<file path="src/rtl/arm_ctrl_pkg.sv">
// Shared decode constants, control bundle and sequencer state
// for the ARM968E-S decode-stage controller.
package arm_ctrl_pkg;

  localparam logic [3:0] OP_AND = 4'b0000;
  localparam logic [3:0] OP_EOR = 4'b0001;
  localparam logic [3:0] OP_SUB = 4'b0010;
  localparam logic [3:0] OP_ADD = 4'b0100;
  localparam logic [3:0] OP_ADC = 4'b0101;
  localparam logic [3:0] OP_SBC = 4'b0110;
  localparam logic [3:0] OP_TST = 4'b1000;
  localparam logic [3:0] OP_CMP = 4'b1010;
  localparam logic [3:0] OP_ORR = 4'b1100;
  localparam logic [3:0] OP_MOV = 4'b1101;
  localparam logic [3:0] OP_MVN = 4'b1111;

  localparam logic [1:0] MODE_ALU = 2'b00;
  localparam logic [1:0] MODE_MEM = 2'b01;
  localparam logic [1:0] MODE_BR  = 2'b10;
  localparam logic [1:0] MODE_BLK = 2'b11;

  localparam logic [3:0] EXE_NOP = 4'b0000;
  localparam logic [3:0] EXE_MOV = 4'b0001;
  localparam logic [3:0] EXE_ADD = 4'b0010;
  localparam logic [3:0] EXE_ADC = 4'b0011;
  localparam logic [3:0] EXE_SUB = 4'b0100;
  localparam logic [3:0] EXE_SBC = 4'b0101;
  localparam logic [3:0] EXE_AND = 4'b0110;
  localparam logic [3:0] EXE_ORR = 4'b0111;
  localparam logic [3:0] EXE_EOR = 4'b1000;
  localparam logic [3:0] EXE_MVN = 4'b1001;

  typedef struct packed {
    logic [3:0] exe_cmd;
    logic       wb_en;
    logic       mem_r_en;
    logic       mem_w_en;
    logic       b_out;
    logic       s_out;
  } ctrl_t;

  localparam ctrl_t CTRL_NOP = '0;

  typedef enum logic {
    S_IDLE,
    S_BURST
  } seq_state_e;

  function automatic ctrl_t alu_decode(
    input logic [3:0] op,
    input logic       s
  );
    ctrl_t c;
    c = CTRL_NOP;
    c.wb_en = 1'b1;
    c.s_out = s;
    case (op)
      OP_MOV: c.exe_cmd = EXE_MOV;
      OP_MVN: c.exe_cmd = EXE_MVN;
      OP_ADD: c.exe_cmd = EXE_ADD;
      OP_ADC: c.exe_cmd = EXE_ADC;
      OP_SUB: c.exe_cmd = EXE_SUB;
      OP_SBC: c.exe_cmd = EXE_SBC;
      OP_AND: c.exe_cmd = EXE_AND;
      OP_ORR: c.exe_cmd = EXE_ORR;
      OP_EOR: c.exe_cmd = EXE_EOR;
      OP_CMP: begin
        c.exe_cmd = EXE_SUB;
        c.wb_en   = 1'b0;
        c.s_out   = 1'b1;
      end
      OP_TST: begin
        c.exe_cmd = EXE_AND;
        c.wb_en   = 1'b0;
        c.s_out   = 1'b1;
      end
      default: c = CTRL_NOP;
    endcase
    return c;
  endfunction

  // One word transfer: address add, then load or store.
  function automatic ctrl_t mem_uop(input logic load);
    ctrl_t c;
    c = CTRL_NOP;
    c.exe_cmd  = EXE_ADD;
    c.wb_en    = load;
    c.mem_r_en = load;
    c.mem_w_en = !load;
    return c;
  endfunction

endpackage

</file>
<file path="src/rtl/arm_ctrl_seq_unit_lsb_onehot_enc.sv">
// Priority encoder: index of the lowest set bit of a mask,
// with a flag telling whether any bit was set at all.
module lsb_onehot_enc #(
  parameter int NUM_REGS = 16,
  parameter int IDX_W    = $clog2(NUM_REGS)
) (
  input  logic [NUM_REGS-1:0] mask,
  output logic [IDX_W-1:0]    idx,
  output logic                valid
);

  always_comb begin
    idx   = '0;
    valid = 1'b0;
    // Scan downwards so the lowest set bit is the last write.
    for (int i = NUM_REGS - 1; i >= 0; i--) begin
      if (mask[i]) begin
        idx   = IDX_W'(i);
        valid = 1'b1;
      end
    end
  end

endmodule

</file>
<file path="src/rtl/arm_ctrl_seq_unit.sv">
// Registered decode-stage controller with LDM/STM expansion
// into single-register memory micro-ops.
module arm_ctrl_seq_unit
  import arm_ctrl_pkg::*;
#(
  parameter int NUM_REGS   = 16,
  parameter int IDX_W      = $clog2(NUM_REGS),
  parameter int WORD_BYTES = 4,
  parameter int OFF_W      = IDX_W + $clog2(WORD_BYTES)
) (
  input  logic                clk,
  input  logic                rst,
  input  logic                instr_valid,
  input  logic [3:0]          op_code,
  input  logic [1:0]          mode,
  input  logic                s_in,
  input  logic                i_in,
  input  logic [NUM_REGS-1:0] reg_list,
  input  logic                stall,
  input  logic                flush,
  output logic [3:0]          exe_cmd,
  output logic                wb_en,
  output logic                mem_r_en,
  output logic                mem_w_en,
  output logic                b_out,
  output logic                s_out,
  output logic [IDX_W-1:0]    seq_reg_idx,
  output logic [OFF_W-1:0]    seq_offset,
  output logic                busy
);

  seq_state_e          state_q, state_d;
  ctrl_t               ctrl_q, ctrl_d;
  logic [IDX_W-1:0]    idx_q, idx_d;
  logic [OFF_W-1:0]    off_q, off_d;
  logic [NUM_REGS-1:0] pend_q, pend_d;
  logic                load_q, load_d;

  logic [NUM_REGS-1:0] enc_in;
  logic [NUM_REGS-1:0] enc_rest;
  logic [NUM_REGS-1:0] enc_bit;
  logic [IDX_W-1:0]    enc_idx;
  logic                enc_vld;

  assign enc_in = (state_q == S_BURST) ? pend_q : reg_list;

  lsb_onehot_enc #(
    .NUM_REGS (NUM_REGS),
    .IDX_W    (IDX_W)
  ) u_enc (
    .mask  (enc_in),
    .idx   (enc_idx),
    .valid (enc_vld)
  );

  always_comb begin
    enc_bit          = '0;
    enc_bit[enc_idx] = enc_vld;
    enc_rest         = enc_in & ~enc_bit;
  end

  always_comb begin
    state_d = state_q;
    ctrl_d  = ctrl_q;
    idx_d   = idx_q;
    off_d   = off_q;
    pend_d  = pend_q;
    load_d  = load_q;
    if (flush) begin
      state_d = S_IDLE;
      ctrl_d  = CTRL_NOP;
      idx_d   = '0;
      off_d   = '0;
      pend_d  = '0;
    end else if (!stall) begin
      ctrl_d = CTRL_NOP;
      idx_d  = '0;
      off_d  = '0;
      if (state_q == S_BURST) begin
        ctrl_d  = mem_uop(load_q);
        idx_d   = enc_idx;
        off_d   = off_q + OFF_W'(WORD_BYTES);
        pend_d  = enc_rest;
        state_d = (|enc_rest) ? S_BURST : S_IDLE;
      end else if (instr_valid) begin
        unique case (mode)
          MODE_ALU: ctrl_d = alu_decode(op_code, s_in);
          MODE_MEM: begin
            if (op_code == OP_ADD) ctrl_d = mem_uop(s_in);
          end
          MODE_BR: ctrl_d.b_out = i_in;
          MODE_BLK: begin
            if (enc_vld) begin
              ctrl_d  = mem_uop(s_in);
              idx_d   = enc_idx;
              load_d  = s_in;
              pend_d  = enc_rest;
              state_d = (|enc_rest) ? S_BURST : S_IDLE;
            end
          end
        endcase
      end
    end
  end

  always_ff @(posedge clk or posedge rst) begin
    if (rst) begin
      state_q <= S_IDLE;
      ctrl_q  <= CTRL_NOP;
      idx_q   <= '0;
      off_q   <= '0;
      pend_q  <= '0;
      load_q  <= 1'b0;
    end else begin
      state_q <= state_d;
      ctrl_q  <= ctrl_d;
      idx_q   <= idx_d;
      off_q   <= off_d;
      pend_q  <= pend_d;
      load_q  <= load_d;
    end
  end

  assign exe_cmd     = ctrl_q.exe_cmd;
  assign wb_en       = ctrl_q.wb_en;
  assign mem_r_en    = ctrl_q.mem_r_en;
  assign mem_w_en    = ctrl_q.mem_w_en;
  assign b_out       = ctrl_q.b_out;
  assign s_out       = ctrl_q.s_out;
  assign seq_reg_idx = idx_q;
  assign seq_offset  = off_q;
  assign busy        = |pend_q;

endmodule

</file>
<file path="config.mk">
export PLATFORM = asap7
export DESIGN_NAME = arm_ctrl_seq_unit
export DESIGN_NICKNAME = d
export VERILOG_FILES = /design/src/rtl/arm_ctrl_pkg.sv /design/src/rtl/arm_ctrl_seq_unit_lsb_onehot_enc.sv /design/src/rtl/arm_ctrl_seq_unit.sv
export SDC_FILE = /design/constraint.sdc
export NUM_CORES = 1
export LEC_CHECK = 0
export CAP_MARGIN = 25
export CORE_MARGIN = 1.2
export CORE_UTILIZATION = 30
export CORNER = TC
export CTS_BUF_LIST = BUFx4_ASAP7_75t_R
export DETAILED_ROUTE_END_ITERATION = 10
export DONT_BUFFER_PORTS = 1
export PLACE_DENSITY = 0.44
export SYNTH_ARGS = -nofsm -noshare
export SYNTH_HDL_FRONTEND = slang
export SYNTH_SLANG_ARGS = --single-unit
</file>
<file path="constraint.sdc">
# times in ps, capacitances in fF
create_clock -name clk -period 322 [get_ports clk]
set_input_delay 80.5 -clock clk [delete_from_list [all_inputs] [get_ports clk]]
set_output_delay 80.5 -clock clk [all_outputs]
set_load 2 [all_outputs]
</file>
==> results.txt, run 1 <==
Inserted Clock Buffers: 5
DR iter-0 viols: 32
ys flop type: DFFASRHQNx1
clock latency on the worst-skew pair: 57 ps
commonest non-fill, non-tap cell in the layout: BUFx3
Hold Slack: 26.5 ps
via count: 3,272
max-slew violation count: 0
VDD IR max: 0.00208 V
Setup WS post-layout: -44.7 ps
final-report setup violation count: 23
fin crit period: 367 ps
Vias/cell: 6.80
dominant combinational cell family by area after synthesis: compound AO/OA/AOI/OAI gates
H-tree depth: 2
Startpoint Class: register
fillers: 661
critical path class: reg2reg
largest net degree at the start of global routing: 35
total power: 0.263 mW
Root Driver: BUFx4
Power Internal: 0.161 mW
delay-heaviest family, CP: simple AND/OR/NAND/NOR gates
die area: 192 um^2
library cells used by synthesis: 41
# diodes: 0
post-synthesis xor/xnor area fraction: 0.408%
clk sinks: 34
HP Class: in2reg
Initial Util: 31.1%
failing checks: setup timing
Max-cap violations: 0
fmax: 2730 MHz
sequential fraction of the synthesis area: 32.8%
Clock power frac: 30.3%
power share of the combinational group: 37.9%
outcome: complete, but fails checks
complex-gate fraction of the synthesized area: 33.1%
final period utilization: 114%
CP Capture Type: register
PwrDens: 5500 nW/um^2
Worst Clk Skew: 3.01 ps
total core area: 126 um^2
Net Sw Power: 0.102 mW
CP required: 365 ps
Cells after Synth: 309
CTS tree: built
final wirelength: 1060 um
Die X: 13.8 um
Clock Path Buffers: 2
drt pass-1 iters: 4
vias in the first global route: 2,912
synth warn: 1
asr flop ratio synth: 100%
CP cell instances: BUFx6f, BUFx6f, OR3x1, AND2x2, AO221x2, BUFx3, NAND3x1, OA21x2, OR4x1, OA31x2
adder-cell share of the synthesized area: 0%
register bit total from synthesis: 34
Critical Path Max Stage Delay: 67 ps
remaining antenna violation count after routing: 0
grt ovf: 0
synthesized area: 39.3 um^2
share of total power in sequential cells: 31.8%
slew at the pin closest to its max-slew limit: 111 ps
P&R area growth vs syn: 21.9%
Rows: 41
final core utilization: 37.9%
post-synthesis simple-gate area fraction: 22.8%
clock-pin transition on the worst setup and hold timing paths: 24 ps
CP arrival: 410 ps
CP Buf/Inv Count: 3
Net count, final: 427
DR WL/cell: 2.20 um
Total GRT Usage: 6.71%
global-route wire length before repair: 1590 um
slowest stage cell, crit path: DFFASRHQNx1
RSZ-0062 raised after global routing: true
share of cells above drive strength 1: 37.3%
most frequent cells in the layout: 57 x BUFx3, 47 x INVx1, 34 x DFFASRHQNx1, 34 x TIEHIx1, 24 x OA21x2
post-place setup slack: -45.3 ps
crit-path most repeated cell: BUFx6f
Hold Violations, Final: 0
port bufs: 0
Mean Syn Cell Area: 0.127 um^2
gpl congestion: 0.584
CP Max Fanout: 11
final routed DRC violation total: 0
sw frac: 38.8%
IO Pins: 49
Pleak: 37.2 nW
post-detail-place hpwl: 835 um
relative slew slack: 65.3%
Die H: 13.8 um
synth_stat cells, types with 3 or more instances:
cell | n | area, um^2
OAI21x1 | 11 | 1.28
BUFx12f | 4 | 1.05
AO32x1 | 10 | 1.17
AO22x1 | 3 | 0.394
DFFASRHQNx1 | 34 | 12.9
BUFx2 | 9 | 0.656
OR2x2 | 5 | 0.437
INVx1 | 48 | 2.10
AND3x1 | 6 | 0.525
AND4x1 | 6 | 0.612
AO21x1 | 22 | 1.92
OA21x2 | 24 | 2.45
AOI22x1 | 5 | 0.729
NAND2x1 | 16 | 1.40
OR4x1 | 5 | 0.510
OR3x1 | 23 | 2.01
AND2x2 | 18 | 1.57
NOR2x1 | 9 | 0.787
AOI21x1 | 7 | 0.816
OA211x2 | 3 | 0.350
AO22x2 | 12 | 1.75
AND5x1 | 3 | 0.350
AO221x1 | 4 | 0.583
registers in the layout, indices dropped and copies added, names as in the netlist:
| signal | cells |
|---|---|
| seq_offset | 4 |
| state_q | 1 |
| b_out | 1 |
| exe_cmd | 4 |
| pend_q | 15 |
| mem_r_en | 1 |
| mem_w_en | 1 |
| wb_en | 1 |
| seq_reg_idx | 4 |
| s_out | 1 |
| load_q | 1 |
cells by family after synthesis:
logic type      Yosys count
compound gates          110
simple gates             97
buf+inv                  65
flops                    34
other cells               2
xor+xnor                  1
path summary, 6_finish.rpt:
| check | start | to | slack, ps | cells past startpoint |
|---|---|---|---|---|
| setup / recovery | state_q$_DFFE_PP0P_ | state_q$_DFFE_PP0P_ | -45 | 10 |
| hold / removal | s_in | load_q$_DFFE_PP0P_ | 26 | 1 |
| setup reg to reg | state_q$_DFFE_PP0P_ | state_q$_DFFE_PP0P_ | -45 | 10 |
| hold reg to reg | seq_offset[5]$_DFFE_PP0P_ | seq_offset[5]$_DFFE_PP0P_ | 56 | 1 |
| max in group asynchronous | rst | pend_q[2]$_DFFE_PP0P_ | 252 | 2 |
| min in group asynchronous | rst | b_out$_DFFE_PP0P_ | 40 | 2 |
per-stage QoR:
stage | setup TNS (ps) | instances | instance area, um^2
final | -689 | 481 | 47.9
after global routing | -977 | 481 | 47.9
after CTS | -617 | 480 | 47.8
after detailed placement | -606 | 472 | 46.9
after global placement | -581 | 472 | 46.9
after floorplan | -297 | 343 | 40.8
power by group through the flow:
stage / logic [mW] / registers (mW) / clock network [mW]
global route: 0.105 / 0.0840 / 0.0864
floorplan: 0.0749 / 0.0860 / 0
global placement: 0.0994 / 0.0859 / 0
detailed placement: 0.0990 / 0.0860 / 0
CTS: 0.0998 / 0.0836 / 0.0821
finish: 0.0997 / 0.0835 / 0.0797
timing repair:
item,in CTS,in global routing
setup buffers,1,0
endpoints found under the setup margin,23,26
resized for setup,6,1
gates cloned,0,1
hold endpoints to repair,0,0
pin swaps,4,1
hold buffers,0,0
per-layer routing:
layer	wire length, um	part of all wire, %	vias to the layer above	track usage (%)
M1	-	-	1240	-
M2	434	41	1825	15.4
M3	471	45	169	12.2
M4	96	9.1	38	3.08
M5	53	5.0	0	2.34
M6	0	0	0	0
M7	0	0	-	0
area by class of cell:
class | count | area, um^2 | area share (%)
multi-input cells | 208 | 22.2 | 46.4
flip-flops and latches | 34 | 12.9 | 26.9
repair buffers | 62 | 5.72 | 11.9
well taps | 82 | 2.39 | 5.00
inverters | 50 | 2.32 | 4.84
tie cells | 36 | 1.57 | 3.29
clock buffers | 5 | 0.510 | 1.07
clock inverters | 3 | 0.204 | 0.427
repair inverters | 1 | 0.0583 | 0.122
Power figures use the tool's default switching activity.
==> run 2, diff against run 1 <==
--- a/config.mk
+++ b/config.mk
@@ -7,12 +7,13 @@
 export LEC_CHECK = 0
 export CAP_MARGIN = 25
 export CORE_MARGIN = 1.2
-export CORE_UTILIZATION = 30
+export CORE_UTILIZATION = 40
 export CORNER = TC
 export CTS_BUF_LIST = BUFx4_ASAP7_75t_R
 export DETAILED_ROUTE_END_ITERATION = 10
 export DONT_BUFFER_PORTS = 1
-export PLACE_DENSITY = 0.44
+export PLACE_DENSITY = 0.55
+export SKIP_CTS_REPAIR_TIMING = 1
 export SYNTH_ARGS = -nofsm -noshare
 export SYNTH_HDL_FRONTEND = slang
 export SYNTH_SLANG_ARGS = --single-unit
==> results.txt, run 2 (synthesis results as in run 1) <==
clock latency on the worst-skew pair: 56 ps (about the same)
Net count, final: 435 (+1.9%)
max reg flops: 15 (unchanged)
CP Max Fanout: 8 (-3)
Root Driver: BUFx4
Rows: 36 (-12%)
HP Class: in2reg
Hold Slack: 28.9 ps (+2.39 ps)
final-report setup violation count: 22 (-4.3%)
largest register by flop count: pend_q
IO Pins: 49 (unchanged)
# diodes: 0 (unchanged)
fin crit period: 368 ps (+1.50 ps)
P&R area growth vs syn: 23.9%
gpl congestion: 0.556 (-4.8%)
commonest non-fill, non-tap cell in the layout: BUFx3
RSZ-0062 raised after global routing: true
Setup WS post-layout: -46.2 ps (-1.50 ps)
Max-cap violations: 0 (unchanged)
global-route wire length before repair: 1570 um (-1.8%)
total core area: 95.5 um^2 (-24%)
CP arrival: 422 ps (+12 ps)
CP cell instances: BUFx6f, BUFx6f, AND2x2, AO21x1, OR4x1, AO21x2, AO21x1, AO221x1, OR5x1, OA31x2
die area: 151 um^2 (-21%)
Worst Clk Skew: 3.66 ps (+0.647 ps)
outcome: complete, but fails checks
VDD IR max: 0.00201 V (-3.4%)
Initial Util: 41.1% (+10 points)
Startpoint Class: register
Placed Area: 46.4 um^2 (-1.2%)
Vias/cell: 7.00 (+3.0%)
final period utilization: 114% (+0.47 points)
share of cells above drive strength 1: 38.6% (+1.2 points)
Critical Path Max Stage Delay: 63 ps (-4 ps)
Inserted Clock Buffers: 5 (unchanged)
CTS tree: built
fillers: 530 (-20%)
Clock Path Buffers: 2 (unchanged)
vias in the first global route: 3,049 (+4.7%)
delay-heaviest family, CP: compound AO/OA/AOI/OAI gates
most frequent cells in the layout: 57 x BUFx3, 47 x INVx1, 34 x DFFASRHQNx1, 34 x TIEHIx1, 24 x OA21x2
post-detail-place hpwl: 814 um (-2.6%)
clock-pin transition on the worst setup and hold timing paths: 24 ps (about the same)
relative slew slack: 66.5% (+1.2 points)
DR WL/cell: 2.17 um (-1.1%)
fmax: 2720 MHz (-0.41%)
Pleak: 39.8 nW (+7.2%)
max-slew violation count: 0 (unchanged)
total power: 0.264 mW (+0.58%)
Die H: 12.3 um (-11%)
H-tree depth: 2 (unchanged)
final wirelength: 1040 um (-1.5%)
slew at the pin closest to its max-slew limit: 107 ps (-3.79 ps)
clk sinks: 34 (unchanged)
remaining antenna violation count after routing: 0 (unchanged)
DR iter-0 viols: 65 (+100%)
CP required: 376 ps (+10 ps)
failing checks: setup timing
via count: 3,355 (+2.5%)
CP Buf/Inv Count: 2 (-1)
largest net degree at the start of global routing: 35 (unchanged)
final routed DRC violation total: 0 (unchanged)
Final Instance Area: 48.6 um^2 (+1.6%)
Die X: 12.3 um (-11%)
PwrDens: 5440 nW/um^2 (-1.0%)
drt pass-1 iters: 3 (-1)
port bufs: 0 (unchanged)
slowest stage cell, crit path: DFFASRHQNx1
Hold Violations, Final: 0 (unchanged)
grt ovf: 0 (unchanged)
Total GRT Usage: 8.15% (+1.4 points)
critical path class: reg2reg
CP Capture Type: register
-- run 2: cell types whose count changed in the layout (fill, tap and decap cells not counted), sizes merged --
cell | before | now
BUF | 67 | 73
INV | 54 | 56
-- run 2: final cells by class --
type	count	area, um^2	share of cell area, %
clock inverter	3	0.204	0.420
multi-input combinational	208	22.2	45.6
clock buffer	5	0.510	1.05
timing repair inverter	3	0.233	0.480
inverter	50	2.38	4.89
tie	36	1.57	3.24
tap	72	2.10	4.32
timing repair buffer	68	6.56	13.5
sequential	34	12.9	26.5
-- run 2: worst paths after layout --
path / slack [ps] / end / startpoint / depth (start not counted)
setup / recovery: -46 / state_q$_DFFE_PP0P_ / state_q$_DFFE_PP0P_ / 10
hold / removal: 29 / exe_cmd[3]$_DFFE_PP0P_ / op_code[0] / 1
setup reg to reg: -46 / state_q$_DFFE_PP0P_ / state_q$_DFFE_PP0P_ / 10
hold reg to reg: 55 / seq_offset[5]$_DFFE_PP0P_ / seq_offset[5]$_DFFE_PP0P_ / 1
max in group asynchronous: 251 / pend_q[2]$_DFFE_PP0P_ / rst / 2
min in group asynchronous: 40 / pend_q[14]$_DFFE_PP0P_ / rst / 2
-- run 2: layer usage --
layer | share of wire (%) | track usage, % | wire [um] | up-vias
M7 | 0 | 0 | 0 | -
M6 | 0 | 0 | 0 | 0
M5 | 4.3 | 2.21 | 45 | 0
M4 | 9.4 | 2.28 | 98 | 40
M3 | 48 | 16.2 | 498 | 227
M2 | 38 | 19.1 | 397 | 1832
M1 | - | - | - | 1256
-- run 2: stage by stage --
stage          util (%)  TNS, ps  worst slack [ps]  std cells
2_1_floorplan         -     -297             -23.6        343
3_3_place_gp       48.6     -536             -41.4        459
3_5_place_dp       48.6     -662             -44.2        459
4_1_cts            49.3     -806             -44.2        467
5_1_grt            50.9     -799             -54.0        479
6_report           50.9     -613             -46.2        479
-- run 2: worst register-to-register path: stages (launching register included) --
cell and delay (ps):
DFFASRHQNx1 63, BUFx6f 27, BUFx6f 22, AND2x2 22, AO21x1 28, OR4x1 36, AO21x2 33, AO21x1 28
AO221x1 32, OR5x1 49, OA31x2 28
-- run 2: power breakdown --
group | leakage [nW] | total, mW | switching (mW) | internal (mW)
Clock | 0.801 | 0.0783 | 0.0471 | 0.0312
Combinational | 34.1 | 0.102 | 0.0510 | 0.0512
Sequential | 4.97 | 0.0839 | 0.00359 | 0.0803
Total | 39.8 | 0.264 | 0.102 | 0.163
==> run 3, diff against run 2 <==
--- a/config.mk
+++ b/config.mk
@@ -12,7 +12,7 @@
 export CTS_BUF_LIST = BUFx4_ASAP7_75t_R
 export DETAILED_ROUTE_END_ITERATION = 10
 export DONT_BUFFER_PORTS = 1
-export PLACE_DENSITY = 0.55
+export PLACE_DENSITY = 0.53
 export SKIP_CTS_REPAIR_TIMING = 1
 export SYNTH_ARGS = -nofsm -noshare
 export SYNTH_HDL_FRONTEND = slang
==> constraint.sdc (replaced) <==
# times in ps, capacitances in fF
create_clock -name clk -period 388 [get_ports clk]
set_input_delay 97 -clock clk [delete_from_list [all_inputs] [get_ports clk]]
set_output_delay 97 -clock clk [all_outputs]
set_load 2 [all_outputs]
==> results.txt, run 3 (synthesis results as in run 1) <==
crit-path most repeated cell: BUFx6f
Hold Violations, Final: 0 (unchanged)
Rows: 36 (unchanged)
clock-pin transition on the worst setup and hold timing paths: 24 ps (about the same)
Worst Clk Skew: 3.51 ps (-0.141 ps)
CP Max Fanout: 19 (+11)
fmax: 2640 MHz (-2.9%)
DR iter-0 viols: 101 (+55%)
IO Pins: 49 (unchanged)
Inserted Clock Buffers: 5 (unchanged)
Die X: 12.3 um (unchanged)
Clock Path Buffers: 2 (unchanged)
max-slew violation count: 0 (unchanged)
hold path startpoint: s_in
Final Instance Area: 43.0 um^2 (-12%)
relative slew slack: 66.3% (-0.21 points)
VDD IR max: 0.00140 V (-30%)
most frequent cells in the layout: 48 x INVx1, 34 x DFFASRHQNx1, 34 x TIEHIx1, 24 x OA21x2, 23 x OR3x1
CP required: 441 ps (+66 ps)
final-report setup violation count: 0 (-100%)
PwrDens: 4680 nW/um^2 (-14%)
drt pass-1 iters: 4 (+1)
Critical Path Max Stage Delay: 67 ps (+4 ps)
Clock power frac: 32.0% (+2.4 points)
HP Class: in2reg
gpl congestion: 0.529 (-4.9%)
global-route wire length before repair: 1420 um (-9.5%)
clock latency on the worst-skew pair: 56 ps (about the same)
remaining antenna violation count after routing: 0 (unchanged)
Max-cap violations: 0 (unchanged)
R2R Setup Slk: 9 ps (+55 ps)
outcome: finished clean
RSZ-0062 raised after global routing: false
Total GRT Usage: 7.37% (-0.78 points)
commonest non-fill, non-tap cell in the layout: INVx1
Pleak: 29.6 nW (-26%)
share of cells above drive strength 1: 27.4% (-11 points)
register area: 12.9 um^2 (unchanged)
Worst R2R End: state_q$_DFFE_PP0P_
fillers: 529 (-0.19%)
vias in the first global route: 2,629 (-14%)
clk sinks: 34 (unchanged)
Die H: 12.3 um (unchanged)
max reg flops: 15 (unchanged)
post-detail-place hpwl: 728 um (-11%)
H-tree depth: 2 (unchanged)
sw frac: 39.4% (+0.92 points)
slew at the pin closest to its max-slew limit: 108 ps (+0.675 ps)
CP Capture Type: register
Root Driver: BUFx4
power share of the combinational group: 33.2% (-5.5 points)
Hold EP: load_q$_DFFE_PP0P_
port bufs: 0 (unchanged)
final wirelength: 942 um (-9.4%)
Net Sw Power: 0.0792 mW (-22%)
critical path class: reg2reg
R2R cell count: 9 (-1)
CP Buf/Inv Count: 2 (unchanged)
Vias/cell: 7.32 (+4.5%)
share of total power in sequential cells: 34.7% (+3.0 points)
Power Internal: 0.122 mW (-25%)
worst hold path cell count: 1 (unchanged)
FF-to-FF Start: state_q$_DFFE_PP0P_
CP arrival: 433 ps (+11 ps)
final routed DRC violation total: 0 (unchanged)
final period utilization: 97.8% (-17 points)
largest register by flop count: pend_q
Placed Area: 41.8 um^2 (-9.8%)
# diodes: 0 (unchanged)
largest net degree at the start of global routing: 35 (unchanged)
DR WL/cell: 2.23 um (+2.8%)
grt ovf: 0 (unchanged)
P&R area growth vs syn: 9.43%
CP cell instances: BUFx6f, BUFx6f, OR3x2, NAND2x1, AO221x2, AND5x1, AOI21x1, OR4x1, OA31x2
Net count, final: 378 (-13%)
via count: 3,088 (-8.0%)
Startpoint Class: register
area of the multi-input gates: 22.1 um^2 (-0.39%)
delay-heaviest family, CP: simple AND/OR/NAND/NOR gates
Initial Util: 41.1% (unchanged)
fin crit period: 379 ps (+11.1 ps)
Setup TNS: 0 ps (+613 ps)
CTS tree: built
die area: 151 um^2 (unchanged)
total core area: 95.5 um^2 (unchanged)
slowest stage cell, crit path: DFFASRHQNx1
run 3: through the flow:
stage                     hold slack [ps]  total power [mW]  instances  worst slack, ps  utilization [%]
after floorplan                      54.8             0.133        343             39.5                -
after global placement               56.5             0.138        409             9.28             43.8
after detailed placement             56.6             0.138        409             6.71             43.8
after CTS                            44.1             0.201        417             5.60             44.5
after global routing                 42.7             0.209        422             1.36             45.0
final                                45.5             0.201        422             8.72             45.0
run 3: metal layers:
layer / share of wire, % / vias to the layer above / wire length [um] / global-route usage (%)
M7: 0 / - / 0 / 0
M4: 8.3 / 34 / 78 / 2.46
M2: 42 / 1741 / 392 / 17.8
M3: 45 / 171 / 424 / 13.7
M1: - / 1142 / - / -
M6: 0 / 0 / 0 / 0
M5: 4.9 / 0 / 46 / 2.24
run 3: power groups by stage:
| stage | Sequential [mW] | Combinational (mW) | Clock [mW] |
|---|---|---|---|
| after CTS | 0.0699 | 0.0659 | 0.0656 |
| after floorplan | 0.0714 | 0.0619 | 0 |
| final | 0.0699 | 0.0668 | 0.0644 |
| after global placement | 0.0719 | 0.0657 | 0 |
| after global routing | 0.0701 | 0.0704 | 0.0689 |
| after detailed placement | 0.0719 | 0.0657 | 0 |
run 3: layout make-up:
cell class / instances / area share (%)
Tap cell: 72 / 4.89
Tie cell: 36 / 3.66
Sequential cell: 34 / 30.0
Multi-Input combinational cell: 208 / 51.4
Timing Repair Buffer: 14 / 3.12
Clock inverter: 3 / 0.475
Clock buffer: 5 / 1.19
Inverter: 50 / 5.23
run 3: how the worst max path moves through the flow:
stage	slack [ps]	cells after the start	from	to
floorplan	39	9	state_q$_DFFE_PP0P_	state_q$_DFFE_PP0P_
global placement	9	9	state_q$_DFFE_PP0P_	state_q$_DFFE_PP0P_
detailed placement	7	9	state_q$_DFFE_PP0P_	state_q$_DFFE_PP0P_
CTS	6	9	state_q$_DFFE_PP0P_	state_q$_DFFE_PP0P_
global route	1	9	state_q$_DFFE_PP0P_	state_q$_DFFE_PP0P_
finish	9	9	state_q$_DFFE_PP0P_	state_q$_DFFE_PP0P_
